### src/rtl/mem_arbiter.sv
// mem_arbiter: round-robin two-requester arbiter with one outstanding transaction to the mmu port.
// Optional BUSY watchdog compiled in with MEM_ARBITER_TIMEOUT_EN.
module mem_arbiter #(
  parameter int unsigned TIMEOUT_CYCLES = 1024
) (
  input  logic        clk,
  input  logic        rst,
  input  logic        r0_req_i,
  input  logic [31:0] r0_addr_i,
  input  logic        r0_we_i,
  input  logic [3:0]  r0_be_i,
  input  logic [31:0] r0_wdata_i,
  output logic        r0_gnt_o,
  output logic        r0_rvalid_o,
  output logic        r0_err_o,
  output logic [31:0] r0_rdata_o,
  input  logic        r1_req_i,
  input  logic [31:0] r1_addr_i,
  input  logic        r1_we_i,
  input  logic [3:0]  r1_be_i,
  input  logic [31:0] r1_wdata_i,
  output logic        r1_gnt_o,
  output logic        r1_rvalid_o,
  output logic        r1_err_o,
  output logic [31:0] r1_rdata_o,
  output logic        mem_req_o,
  output logic [31:0] mem_addr_o,
  output logic        mem_we_o,
  output logic [3:0]  mem_be_o,
  output logic [31:0] mem_wdata_o,
  input  logic        mem_rvalid_i,
  input  logic        mem_err_i,
  input  logic [31:0] mem_rdata_i
);
  typedef enum logic {IDLE, BUSY} state_t;
  state_t      state_q, state_d;
  logic        owner_q, last_q, pick, start, done, busy, tmo, rsp_err;
  logic [31:0] addr_q, wdata_q;
  logic        we_q;
  logic [3:0]  be_q;
  if (TIMEOUT_CYCLES < 2 || TIMEOUT_CYCLES > 65535) begin : g_bad_timeout
    $error("mem_arbiter: TIMEOUT_CYCLES out of range");
  end
  // Outputs are gated by rst so everything reads 0 in the reset cycle itself.
  assign busy  = rst && state_q == BUSY;
  assign start = rst && state_q == IDLE && (r0_req_i || r1_req_i);
  assign pick  = (r0_req_i && r1_req_i) ? !last_q : r1_req_i;
`ifdef MEM_ARBITER_TIMEOUT_EN
  logic [15:0] cnt_q;
  assign tmo = busy && !mem_rvalid_i && cnt_q == 16'(TIMEOUT_CYCLES - 1);
`else
  assign tmo = 1'b0;
`endif
  assign done    = busy && (mem_rvalid_i || tmo);
  assign state_d = start ? BUSY : done ? IDLE : state_q;
  assign rsp_err = mem_rvalid_i ? mem_err_i : 1'b1;
  assign r0_gnt_o    = start && !pick;
  assign r1_gnt_o    = start && pick;
  assign r0_rvalid_o = done && !owner_q;
  assign r1_rvalid_o = done && owner_q;
  assign r0_err_o    = r0_rvalid_o && rsp_err;
  assign r1_err_o    = r1_rvalid_o && rsp_err;
  assign r0_rdata_o  = (r0_rvalid_o && mem_rvalid_i) ? mem_rdata_i : '0;
  assign r1_rdata_o  = (r1_rvalid_o && mem_rvalid_i) ? mem_rdata_i : '0;
  assign mem_req_o   = busy && !tmo;
  assign mem_addr_o  = mem_req_o ? addr_q : '0;
  assign mem_we_o    = mem_req_o && we_q;
  assign mem_be_o    = mem_req_o ? be_q : '0;
  assign mem_wdata_o = mem_req_o ? wdata_q : '0;
  always_ff @(posedge clk) begin
    if (!rst) begin
      state_q <= IDLE;
      owner_q <= 1'b0;
      last_q  <= 1'b1;
      addr_q  <= '0;
      we_q    <= 1'b0;
      be_q    <= '0;
      wdata_q <= '0;
`ifdef MEM_ARBITER_TIMEOUT_EN
      cnt_q   <= '0;
`endif
    end else begin
      state_q <= state_d;
      if (start) begin
        owner_q <= pick;
        last_q  <= pick;
        addr_q  <= pick ? r1_addr_i : r0_addr_i;
        we_q    <= pick ? r1_we_i : r0_we_i;
        be_q    <= pick ? r1_be_i : r0_be_i;
        wdata_q <= pick ? r1_wdata_i : r0_wdata_i;
      end
`ifdef MEM_ARBITER_TIMEOUT_EN
      if (start) cnt_q <= '0;
      else if (busy) cnt_q <= cnt_q + 16'd1;
`endif
    end
  end
endmodule

### config.mk
export PLATFORM = ihp-sg13g2
export DESIGN_NAME = mem_arbiter
export DESIGN_NICKNAME = d
export VERILOG_FILES = /design/src/rtl/mem_arbiter.sv
export SDC_FILE = /design/constraint.sdc
export NUM_CORES = 1
export LEC_CHECK = 0
export CAP_MARGIN = 20
export CORE_ASPECT_RATIO = 1.1
export CORE_MARGIN = 25
export CORE_UTILIZATION = 60
export CTS_CLUSTER_SIZE = 7
export DETAILED_ROUTE_END_ITERATION = 6
export DONT_BUFFER_PORTS = 1
export HOLD_SLACK_MARGIN = 0.08
export PLACE_DENSITY = 0.79
export SKIP_CTS_REPAIR_TIMING = 1
export SYNTH_ARGS = -nofsm -noshare
export SYNTH_HDL_FRONTEND = slang
export SYNTH_SLANG_ARGS = --single-unit
### constraint.sdc
create_clock -name clk -period 1.6 [get_ports clk]
set_input_delay 0.16 -clock clk [delete_from_list [all_inputs] [get_ports clk]]
set_output_delay 0.16 -clock clk [all_outputs]
set_load 0.01 [all_outputs]
# == Yosys cells after proc, flatten, opt, wreduce, memory -nomap -nowiden ==
# Cells that the tools add are included.
# totals
ff_bits,72
inputBits,176
out_inout_bits,140
wordCells,40
# op_classes
n_mux,13
bitwise,1
n_reduce_logical,19
# ops
operator,n
32-bit 2-to-1 mux,6
1-bit logical AND,14
4-bit 2-to-1 mux,2
1-bit 2-to-1 mux,5
1-bit zero test,3
2-bit nonzero test,1
1-bit logical OR,1
1-bit NOT,1

# == Longest topological paths before layout ==
# Gate-level depths: netlist of run 1.
# logic_depth
word_depth,5
depth_mapped,7
ltp_nobuf,4

# == Worst setup path after synthesis of run 1 ==
# No wires, ideal clock.
# synth_timing
kind,reg-to-output
from,register state_q
to,output r0_rdata_o[22]
arrival_time_ps,802
required_ps,1440
slack_ps,638
path_stages_with_launch,7
path_buffers,2
cell_sequence,dfrbpq_1 > and2_1 > buf_4 > nand2_2 > nor2_2 > buf_8 > and2_1
# synth_via
elab_chain_len,5
# synth_lines
item,line,text
from (decl),36,"state_t state_q, state_d;"
from (signal assigned),83,state_q <= state_d;
1-bit logical AND,45,assign busy = rst && state_q == BUSY;
1-bit logical AND,54,assign done = busy && (mem_rvalid_i || tmo);
1-bit logical AND,59,assign r0_rvalid_o = done && !owner_q;
net r0_rvalid_o,14,"output logic r0_rvalid_o,"
1-bit logical AND,63,assign r0_rdata_o = (r0_rvalid_o && mem_rvalid_i) ? mem_rdata_i : '0;
32-bit 2-to-1 mux,63,
to (decl),16,"output logic [31:0] r0_rdata_o,"
# The timed path passes the listed nets, and every way through them passes these cells.

# == Worst setup path after layout of run 1 ==
# layout_timing
from,register state_q
to,register addr_q[8]
# layout_via
elab_chain_len,3
# layout_lines
item,line,text
1-bit NOT,46,assign start = rst && state_q == IDLE && (r0_req_i || r1_req_i);
1-bit logical AND (2 in a row),46,
to (signal assigned),87,addr_q <= pick ? r1_addr_i : r0_addr_i;
to (decl),38,"logic [31:0] addr_q, wdata_q;"
# Every way passes these cells.
# A chain may end at the register's enable or synchronous reset.

==> metrics.txt, run 1 <==
status=finished, violations left; failing checks=hold timing, fanout limit, setup timing; Die Footprint=25,900 um^2; Crit Path Category=flop to flop; hold crit path type=input pin to flop; global-route total usage across every layer=10.3%; pre-CTS WS=0.280 ns; Seq/Total Area, Yosys=47.9%; final worst path period need=1.65 ns; Final Cycle Share=103%; Non-Filler Instances=720; Placed Cells incl. Taps=567; final WL=27,800 um; Avg Vias per Cell=6.34; clock-pin slew on the worst setup and hold paths=0.03 ns; # diodes=0; worst clock skew=0.00506 ns; Slew Limit Fails=0; DRC=0; top cells by area, synth=dfrbpq_1 (48%), and2_1 (17%), nand2_1 (14%); top_reg_cell synth=dfrbpq_1; Syn Inst Count=477; Filler cells=411; Synth top cells by count=nand2_1 (140), and2_1 (137), dfrbpq_1 (72), a22oi_1 (69), buf_8 (21); pwr/cell area=446 nW/um^2; CP endpoint kind=flop; Area growth, synth to finish=38.3%; Ys Warns=1; max-fanout violation count=1; WP data required=1.82 ns; gr ovfl total=0; # IOs=316; vias in the first global route=3,463; Initial Util=61.8%; Arrival @ worst endpoint=1.86 ns; via count=4,565; CORE AREA=11,900 um^2; crit path from=state_q; Worst R2R Setup Slack=-0.05 ns; synthesized flop and latch total=72; WL/cell=38.6 um; Tapcells=0; Synth Area per Inst=15.5 um^2; chip height=166 um; hold path depth=2; Die X=156 um; most used cell, CP=buf_1; max incr delay on CP=0.41 ns; Fin. Hold Viols=10; Final Core Density=85.5%; post-synthesis cell area=7370 um^2; Final ANT Viol Nets=0; area of the multi-input gates=3170 um^2; htree depth=4; drt pass-1 iters=5; max cap viols=0; Reg-to-Reg End=addr_q[8]; Num CTS Buffers=17; fmax=607 MHz; Least-Margin Pin Slew=0.202 ns; HP Start=r0_wdata_i[18]; Setup Viol. Count Final=9; register area=3530 um^2; Clock Sinks=72; share of layout cells above drive strength 1=4.72%; end of the worst hold path=wdata_q[18]; R2R depth=8; pin count of the biggest net entering global routing=17; first-pass GRT wire length=28,500 um; Worst Setup Start Kind=flop; CP max-delay cell=dlygate4sd3_1; CP Cell Sequence=nand2b_1, nor3_1, buf_2, buf_1, buf_1, a22oi_1, dlygate4sd3_1, nand2_1; post-synthesis cell type count=19; setup ws final=-0.0471 ns; Root Buffer=buf_4; Layout Nets=890; PortBufs=0; Site Rows=30; Crit Path Max Fanout=7; start of the worst register-to-register path=state_q; number of DRC markers in iteration 0=454; Synth top area share=47.9%; DPL Wire Length=17,900 um; Peak VDD IR=5160 uV; leading area contributor after synthesis=dfrbpq_1; GPL Wtd Cong=0.669; TritonCTS clock tree=built; Clock Path Buffers=2; initial antenna violation count=0; most numerous cell in the Yosys netlist=nand2_1; final hold slack=-0.0162 ns; Pleak=202 nW; Clk Latency, worst-skew pair=0.33 ns; Rel. slew slack=91.9%
-- flip-flops by register name, indices dropped and copies added (netlist names) --
name     count
we_q         1
be_q         4
last_q       1
state_q      1
owner_q      1
addr_q      32
wdata_q     32
-- critical path: cells and delay by family, from the launching register on --
family	cells	cell delay [ns]
flops	1	0.20
buf+inv	4	0.83
simple gates	3	0.35
compound gates	1	0.14
-- layer usage --
layer,vias up,routed length (um),global-route usage [%]
Metal1,2023,-,-
Metal2,2283,14500,25.5
Metal3,257,11500,16.3
Metal4,2,1870,0.190
Metal5,-,4,0
-- cell usage in the layout, fill, tap and decap left out --
| cell type | synthesis | final |
|---|---|---|
| buf_1 | 12 | 53 |
| nor3_1 | 2 | 2 |
| nand2_2 | 1 | 1 |
| buf_4 | 4 | 3 |
| dlygate4sd3_1 | 0 | 121 |
| and2_1 | 137 | 136 |
| dfrbpq_1 | 72 | 71 |
| nand2b_1 | 3 | 3 |
| buf_2 | 2 | 7 |
| and3_2 | 0 | 1 |
| buf_8 | 21 | 19 |
| inv_1 | 2 | 10 |
| nand2_1 | 140 | 140 |
| tiehi | 1 | 72 |
| or2_1 | 1 | 1 |
| and2_2 | 0 | 1 |
| a22oi_1 | 69 | 69 |
| nor2_1 | 3 | 3 |
| a21oi_1 | 4 | 4 |
| nor2_2 | 1 | 1 |
| dfrbpq_2 | 0 | 1 |
| nor2b_1 | 1 | 1 |
-- logic make-up (layout without fill, tap and decap cells) --
| group | Yosys count | in the layout | synth area share (%) |
|---|---|---|---|
| buffers and inverters | 41 | 213 | 9.09 |
| AOI/OAI and AO/OA | 73 | 73 | 10.7 |
| DFF | 72 | 72 | 47.9 |
| other | 1 | 72 | 0.0985 |
| and+or+nand+nor | 290 | 290 | 32.3 |
-- stage by stage --
stage | TNS (ns) | area (um^2) | power [mW]
global route | -1.68 | 10200 | 4.67
detailed placement | 0 | 7710 | 3.01
global placement | 0 | 7710 | 3.00
finish | -0.183 | 10200 | 4.54
floorplan | 0 | 7890 | 2.96
CTS | -0.577 | 8140 | 4.26
-- cell type report --
class	instances	share of cell area, %
tie cells	72	5.13
inverters	2	0.107
clock inverters	8	0.427
multi-input cells	363	31.1
flip-flops and latches	72	34.6
repair buffers	186	24.8
clock buffers	17	3.85
-- worst max path at each step --
stage	to	cells after the start
after floorplan	r0_rdata_o[22]	6
after global placement	we_q	7
after detailed placement	we_q	7
after CTS	r1_rdata_o[28]	6
after global routing	addr_q[22]	8
final	addr_q[8]	8
-- power breakdown --
| part | internal, mW | total (mW) | switching, mW |
|---|---|---|---|
| Clock | 0.768 | 1.29 | 0.525 |
| Combinational | 0.288 | 0.555 | 0.266 |
| Sequential | 2.64 | 2.70 | 0.0607 |
Power figures use the tool's default switching activity.
==> run 2, diff against run 1 <==
--- a/config.mk
+++ b/config.mk
@@ -7,5 +7,5 @@
 export LEC_CHECK = 0
 export CAP_MARGIN = 20
-export CORE_ASPECT_RATIO = 1.1
+export CORE_ASPECT_RATIO = 0.75
 export CORE_MARGIN = 25
 export CORE_UTILIZATION = 60
@@ -13,4 +13,5 @@
 export DETAILED_ROUTE_END_ITERATION = 6
 export DONT_BUFFER_PORTS = 1
+export GPL_TIMING_DRIVEN = 0
 export HOLD_SLACK_MARGIN = 0.08
 export PLACE_DENSITY = 0.79
==> constraint.sdc (replaced) <==
create_clock -name clk -period 1.6 [get_ports clk]
set_input_delay 0.16 -clock clk [delete_from_list [all_inputs] [get_ports clk]]
set_output_delay 0.16 -clock clk [all_outputs]
set_load 0.02 [all_outputs]
==> run 2 against run 1 <==
Against the previous run:
- largest cell class unchanged
- sequential share of layout area fell by 1.7 points
- critical path depth unchanged
- the run still ends with hold timing, fanout limit, setup timing unresolved
- hold slack worse by 0.0053 ns
- sequential power hardly changed
- die area up 0.39%
- fmax up 2.7%
- design area rose by 5.1%
==> metrics.txt, run 2 (same netlist as run 1, synthesis figures left out) <==
final worst path period need=1.60 ns (-0.0429 ns); Layout Nets=902 (+1.3%); fmax=623 MHz (+2.7%); Metal4 wire len=2020 um (+8.1%); Peak VDD IR=4630 uV (-10%); max incr delay on CP=0.41 ns (about the same); GPL Wtd Cong=0.721 (+7.8%); Die Footprint=26,000 um^2 (+0.39%); chip height=146 um (-12%); Clock Sinks=72 (unchanged); # diodes=0 (unchanged); Crit Path Category=flop to flop; # IOs=316 (unchanged); Filler cells=321 (-22%); Clock Path Buffers=2 (unchanged); setup ws final=-0.00416 ns (+0.0429 ns); initial antenna violation count=0 (unchanged); failing checks=hold timing, fanout limit, setup timing; pwr/cell area=433 nW/um^2 (-2.8%); CP max-delay cell=dlygate4sd3_1; Num CTS Buffers=17 (unchanged); CORE AREA=12,000 um^2 (+0.84%); CP endpoint kind=flop; Setup Viol. Count Final=1 (-8); Pleak=204 nW (+0.94%); Initial Util=61.3% (-0.51 points); global-route total usage across every layer=10.6% (+0.31 points); Worst Setup Start Kind=flop; WL/cell=39.1 um (+1.2%); vias in the first global route=3,540 (+2.2%); htree depth=4 (unchanged); Area growth, synth to finish=45.3%; Root Buffer=buf_4; Metal3 routed WL=12,700 um (+11%); most frequent cells in the layout=nand2_1 (140), dlygate4sd3_1 (123), and2_1 (95); TritonCTS clock tree=built; highest metal used=Metal4; drt pass-1 iters=5 (unchanged); share of layout cells above drive strength 1=12.8% (+8.1 points); biggest regs=addr_q (32), wdata_q (32), be_q (4); Metal2 WL=13,900 um (-3.9%); pin count of the biggest net entering global routing=17 (unchanged); Avg Vias per Cell=6.37 (+0.41%); Least-Margin Pin Slew=0.252 ns (+0.0497 ns); worst clock skew=0.0123 ns (+0.00723 ns); Tapcells=0 (unchanged); Fin. Hold Viols=11 (+1); Die X=178 um (+14%); clock-pin slew on the worst setup and hold paths=0.03 ns (about the same); number of DRC markers in iteration 0=414 (-8.8%); Site Rows=25 (-17%); max cap viols=0 (unchanged); final hold slack=-0.0215 ns (-0.00531 ns); Clk Latency, worst-skew pair=0.34 ns (about the same); status=finished, violations left; PortBufs=0 (unchanged); post-layout power=4.64 mW (+2.1%); first-pass GRT wire length=29,200 um (+2.4%); CP Cell Sequence=nand2b_1, nor3_1, buf_4, buf_8, buf_1, a22oi_1, dlygate4sd3_1, nand2_1; WP data required=1.83 ns (about the same); hold crit path type=input pin to flop; gr ovfl total=0 (unchanged); Arrival @ worst endpoint=1.83 ns (-0.03 ns); commonest non-fill, non-tap cell in the layout=nand2_1; max-fanout violation count=1 (unchanged); Rel. slew slack=89.9% (-2.0 points); DRC=0 (unchanged); Final Cycle Share=100% (-2.7 points); Crit Path Max Fanout=8 (+1); Slew Limit Fails=0 (unchanged); Final ANT Viol Nets=0 (unchanged); DPL Wire Length=18,900 um (+5.6%); crit-path leading delay family=buffers and inverters; final WL=28,600 um (+2.9%); WP buf/inv=4 (unchanged); Final Core Density=89.1% (+3.6 points); via count=4,660 (+2.1%)
run 2: final timing paths:
check,cells after the start,startpoint,end,slack [ns]
max reg2reg,8,state_q,addr_q[8],-0.004
min reg2reg,2,addr_q[17],addr_q[17],0.28
min,2,r0_addr_i[29],addr_q[29],-0.02
max,8,state_q,addr_q[8],-0.004
run 2: layer usage:
layer / track usage [%] / up-vias
Metal4: 0 / 0
Metal2: 24.4 / 2296
Metal3: 18.5 / 309
Metal5: 0 / -
Metal1: - / 2055
run 2: power by group:
| part | internal, mW | switching [mW] |
|---|---|---|
| Combinational | 0.343 | 0.305 |
| Sequential | 2.64 | 0.0608 |
| Clock | 0.769 | 0.528 |
| Total | 3.75 | 0.894 |
run 2: final cells by class:
cell class / instances / area (um^2) / share of cell area (%)
Sequential cell: 72 / 3530 / 32.9
Clock inverter: 8 / 43.5 / 0.407
Tie cell: 72 / 523 / 4.88
Clock buffer: 17 / 392 / 3.66
Multi-Input combinational cell: 363 / 3240 / 30.3
Inverter: 2 / 10.9 / 0.102
Timing Repair Buffer: 159 / 2300 / 21.5
Buffer: 39 / 668 / 6.23
run 2: through the flow:
step | instances | setup TNS, ns | hold slack (ns) | setup slack, ns | instance area (um^2)
floorplan | 548 | 0 | 0.224 | 0.601 | 7890
global placement | 548 | 0 | 0.231 | 0.472 | 7890
detailed placement | 575 | 0 | 0.232 | 0.125 | 8080
CTS | 600 | -8.86 | -0.118 | -0.242 | 8520
global route | 732 | -1.59 | -0.0607 | -0.0654 | 10700
finish | 732 | -0.00416 | -0.0215 | -0.00416 | 10700
==> run 3, diff against run 2 <==
Settings changed: ABC_AREA set to 1, PLACE_DENSITY 0.79 to 0.78.
==> run 3 against run 2 <==
Against the previous run:
- the run ends with hold timing, fanout limit unresolved
- flip-flop and latch count stayed put
- global-route usage is 1.0 points higher
- worst setup slack better by 0.077 ns
- critical path type is now flop to output pin
==> metrics.txt, run 3 <==
status=finished, violations left; failing checks=hold timing, fanout limit; cell area after layout=12,100 um^2 (+13%); chip height=159 um (+8.9%); start of the worst register-to-register path=last_q; Tapcells=0 (unchanged); post-layout power=5.59 mW (+20%); final WL=29,100 um (+1.7%); CORE AREA=15,300 um^2 (+27%); WL/cell=30.9 um (-21%); Synth top area share=37.1% (-11 points); crit-path leading delay family=buffers and inverters; fmax=655 MHz (+5.0%); HP Start=rst; Num CTS Buffers=17 (unchanged); # IOs=316 (unchanged); Synth Area per Inst=12.9 um^2 (-17%); most frequent cells in the layout=nand2_1 (278), tiehi (72), dfrbpq_1 (71); global-route track usage on Metal3=20.2% (+1.6 points); WP data required=1.44 ns (-0.39 ns); post-synthesis cell area=9510 um^2 (+29%); max-fanout violation count=1 (unchanged); synthesized flop and latch total=72 (unchanged); Synth top cells by count=nand2_1 (278), dfrbpq_1 (72), nand3_1 (70), a21oi_1 (69), nor2b_1 (69); Clock Sinks=72 (unchanged); most used cell, CP=buf_8; commonest non-fill, non-tap cell in the layout=nand2_1; post-synthesis cell type count=19 (unchanged); Arrival @ worst endpoint=1.37 ns (-0.46 ns); CP max-delay cell=dfrbpq_2; vias in the first global route=5,224 (+48%); top_reg_cell synth=dfrbpq_1; Final ANT Viol Nets=0 (unchanged); gr ovfl total=0 (unchanged); Filler cells=652 (+100%); worst clock skew=0.00340 ns (-0.00889 ns); Die X=195 um (+9.8%); Peak VDD IR=10,600 uV (+130%); R2R depth=11 (+3); number of DRC markers in iteration 0=347 (-16%); # diodes=0 (unchanged); Setup Viol. Count Final=0 (-1); Placed Instance Area=10,400 um^2 (+28%); Worst R2R Setup Slack=0.10 ns (+0.10 ns); DRC=0 (unchanged); area of the multi-input gates=4740 um^2 (+46%); via count=5,323 (+14%); CP endpoint kind=output pin; DPL Wire Length=23,800 um (+26%); final worst path period need=1.53 ns (-0.0766 ns); Site Rows=28 (+12%); Reg-to-Reg End=addr_q[22]; max incr delay on CP=0.19 ns (-0.22 ns); Seq/Total Area, Yosys=37.1% (-11 points); Layout Nets=1,111 (+23%); leading area contributor after synthesis=dfrbpq_1; Worst Setup Start Kind=flop; Clk Latency, worst-skew pair=0.29 ns (-0.05 ns); Ys Warns=1 (unchanged); PortBufs=0 (unchanged); max cap viols=0 (unchanged); routing usage on Metal2=26.6% (+2.3 points); CP Cell Sequence=nor3_2, buf_8, inv_8, buf_2, buf_8, buf_1, nor2_2; drt pass-1 iters=4 (-1); Root Buffer=buf_8; final hold slack=-0.0384 ns (-0.0169 ns); Final Cycle Share=95.5% (-4.8 points); Initial Util=62.2% (+0.85 points); register area=3530 um^2 (unchanged); share of layout cells above drive strength 1=15.1% (+2.2 points); Die Footprint=31,100 um^2 (+20%); gr busiest metal=Metal2; Crit Path Category=flop to output pin; TritonCTS clock tree=built; Fin. Hold Viols=1 (-10); most numerous cell in the Yosys netlist=nand2_1; htree depth=4 (unchanged); global-route total usage across every layer=11.6% (+1.0 points); Least-Margin Pin Slew=0.294 ns (+0.0422 ns); Slew Limit Fails=0 (unchanged); Rel. slew slack=88.3% (-1.7 points); first-pass GRT wire length=40,100 um (+37%); pwr/cell area=462 nW/um^2 (+6.6%); biggest regs=addr_q (32), wdata_q (32), be_q (4); Avg Vias per Cell=5.66 (-11%); initial antenna violation count=0 (unchanged); GPL Wtd Cong=0.648 (-10%); Crit Path Max Fanout=8 (unchanged); Metal4 Resource Use GR=0.365% (+0.36 points); end of the worst hold path=last_q; Area growth, synth to finish=27.2%; Clock Path Buffers=2 (unchanged); WP buf/inv=5 (+1); hold path depth=1 (-1); hold crit path type=input pin to flop; Syn Inst Count=739 (+55%); clock-pin slew on the worst setup and hold paths=0.03 ns (about the same); RSZ-0062 raised after global routing=true; top cells by area, synth=dfrbpq_1 (37%), nand2_1 (21%), buf_8 (8.2%); Pleak=294 nW (+44%); pin count of the biggest net entering global routing=17 (unchanged)
## run 3: cell count changes after synthesis, sizes merged, moves of 67 or more
cell / change
a22oi: -69
and2: -137
nand2: +142
nand3: +70
nor2: +67
nor2b: +68
## run 3: metrics by stage
stage	setup TNS, ns	util, %	setup slack [ns]	hold WS (ns)	cells
final	0	79.1	0.0725	-0.0384	941
after global routing	-0.0282	79.1	-0.0139	-0.0478	941
after CTS	-1.27	73.0	-0.170	-0.0574	883
after detailed placement	0	67.8	0.0993	0.252	858
after global placement	0	65.5	0.423	0.246	810
after floorplan	0	-	0.569	0.242	810
## run 3: metal layers
| metal | share of wire (%) | wire, um | vias up |
|---|---|---|---|
| Metal1 | - | - | 2672 |
| Metal2 | 48 | 14100 | 2475 |
| Metal3 | 48 | 13900 | 176 |
| Metal4 | 3.9 | 1140 | 0 |
| Metal5 | 0 | 0 | - |
## run 3: how the worst max path moves through the flow
stage | start | endpoint | slack [ns] | cells past startpoint
3_3_place_gp | state_q | r0_rdata_o[2] | 0.42 | 8
2_1_floorplan | state_q | r0_rdata_o[1] | 0.57 | 8
3_5_place_dp | r1_req_i | r0_gnt_o | 0.1 | 9
4_1_cts | state_q | r0_gnt_o | -0.17 | 7
5_1_grt | state_q | r0_gnt_o | -0.01 | 7
6_report | state_q | r0_gnt_o | 0.07 | 7
## run 3: cell type report
cell class / count / share of cell area, %
buffer: 60 / 8.36
clock buffer: 17 / 6.20
clock inverter: 8 / 0.360
inverter: 41 / 2.10
multi-input combinational: 565 / 39.2
sequential: 72 / 29.2
tie: 72 / 4.32
timing repair buffer: 106 / 10.3
## run 3: worst register-to-register path, delay by kind of cell, from the launching register on
family	cells	stage delay, ns
compound gates	1	0.08
simple gates	5	0.30
flops	1	0.19
buf+inv	5	0.80
## run 3: cells by family after synthesis
kind of cell           after synthesis  synth area share (%)
AOI/OAI and AO/OA                   71                  6.78
DFF                                 72                  37.1
other                                1                0.0764
and+or+nand+nor                    494                  42.8
buffers and inverters              101                  13.2
## run 3: power breakdown
group	total, mW	switching (mW)	internal, mW
logic	0.825	0.446	0.379
registers	2.61	0.0344	2.58
clock network	2.15	0.639	1.51
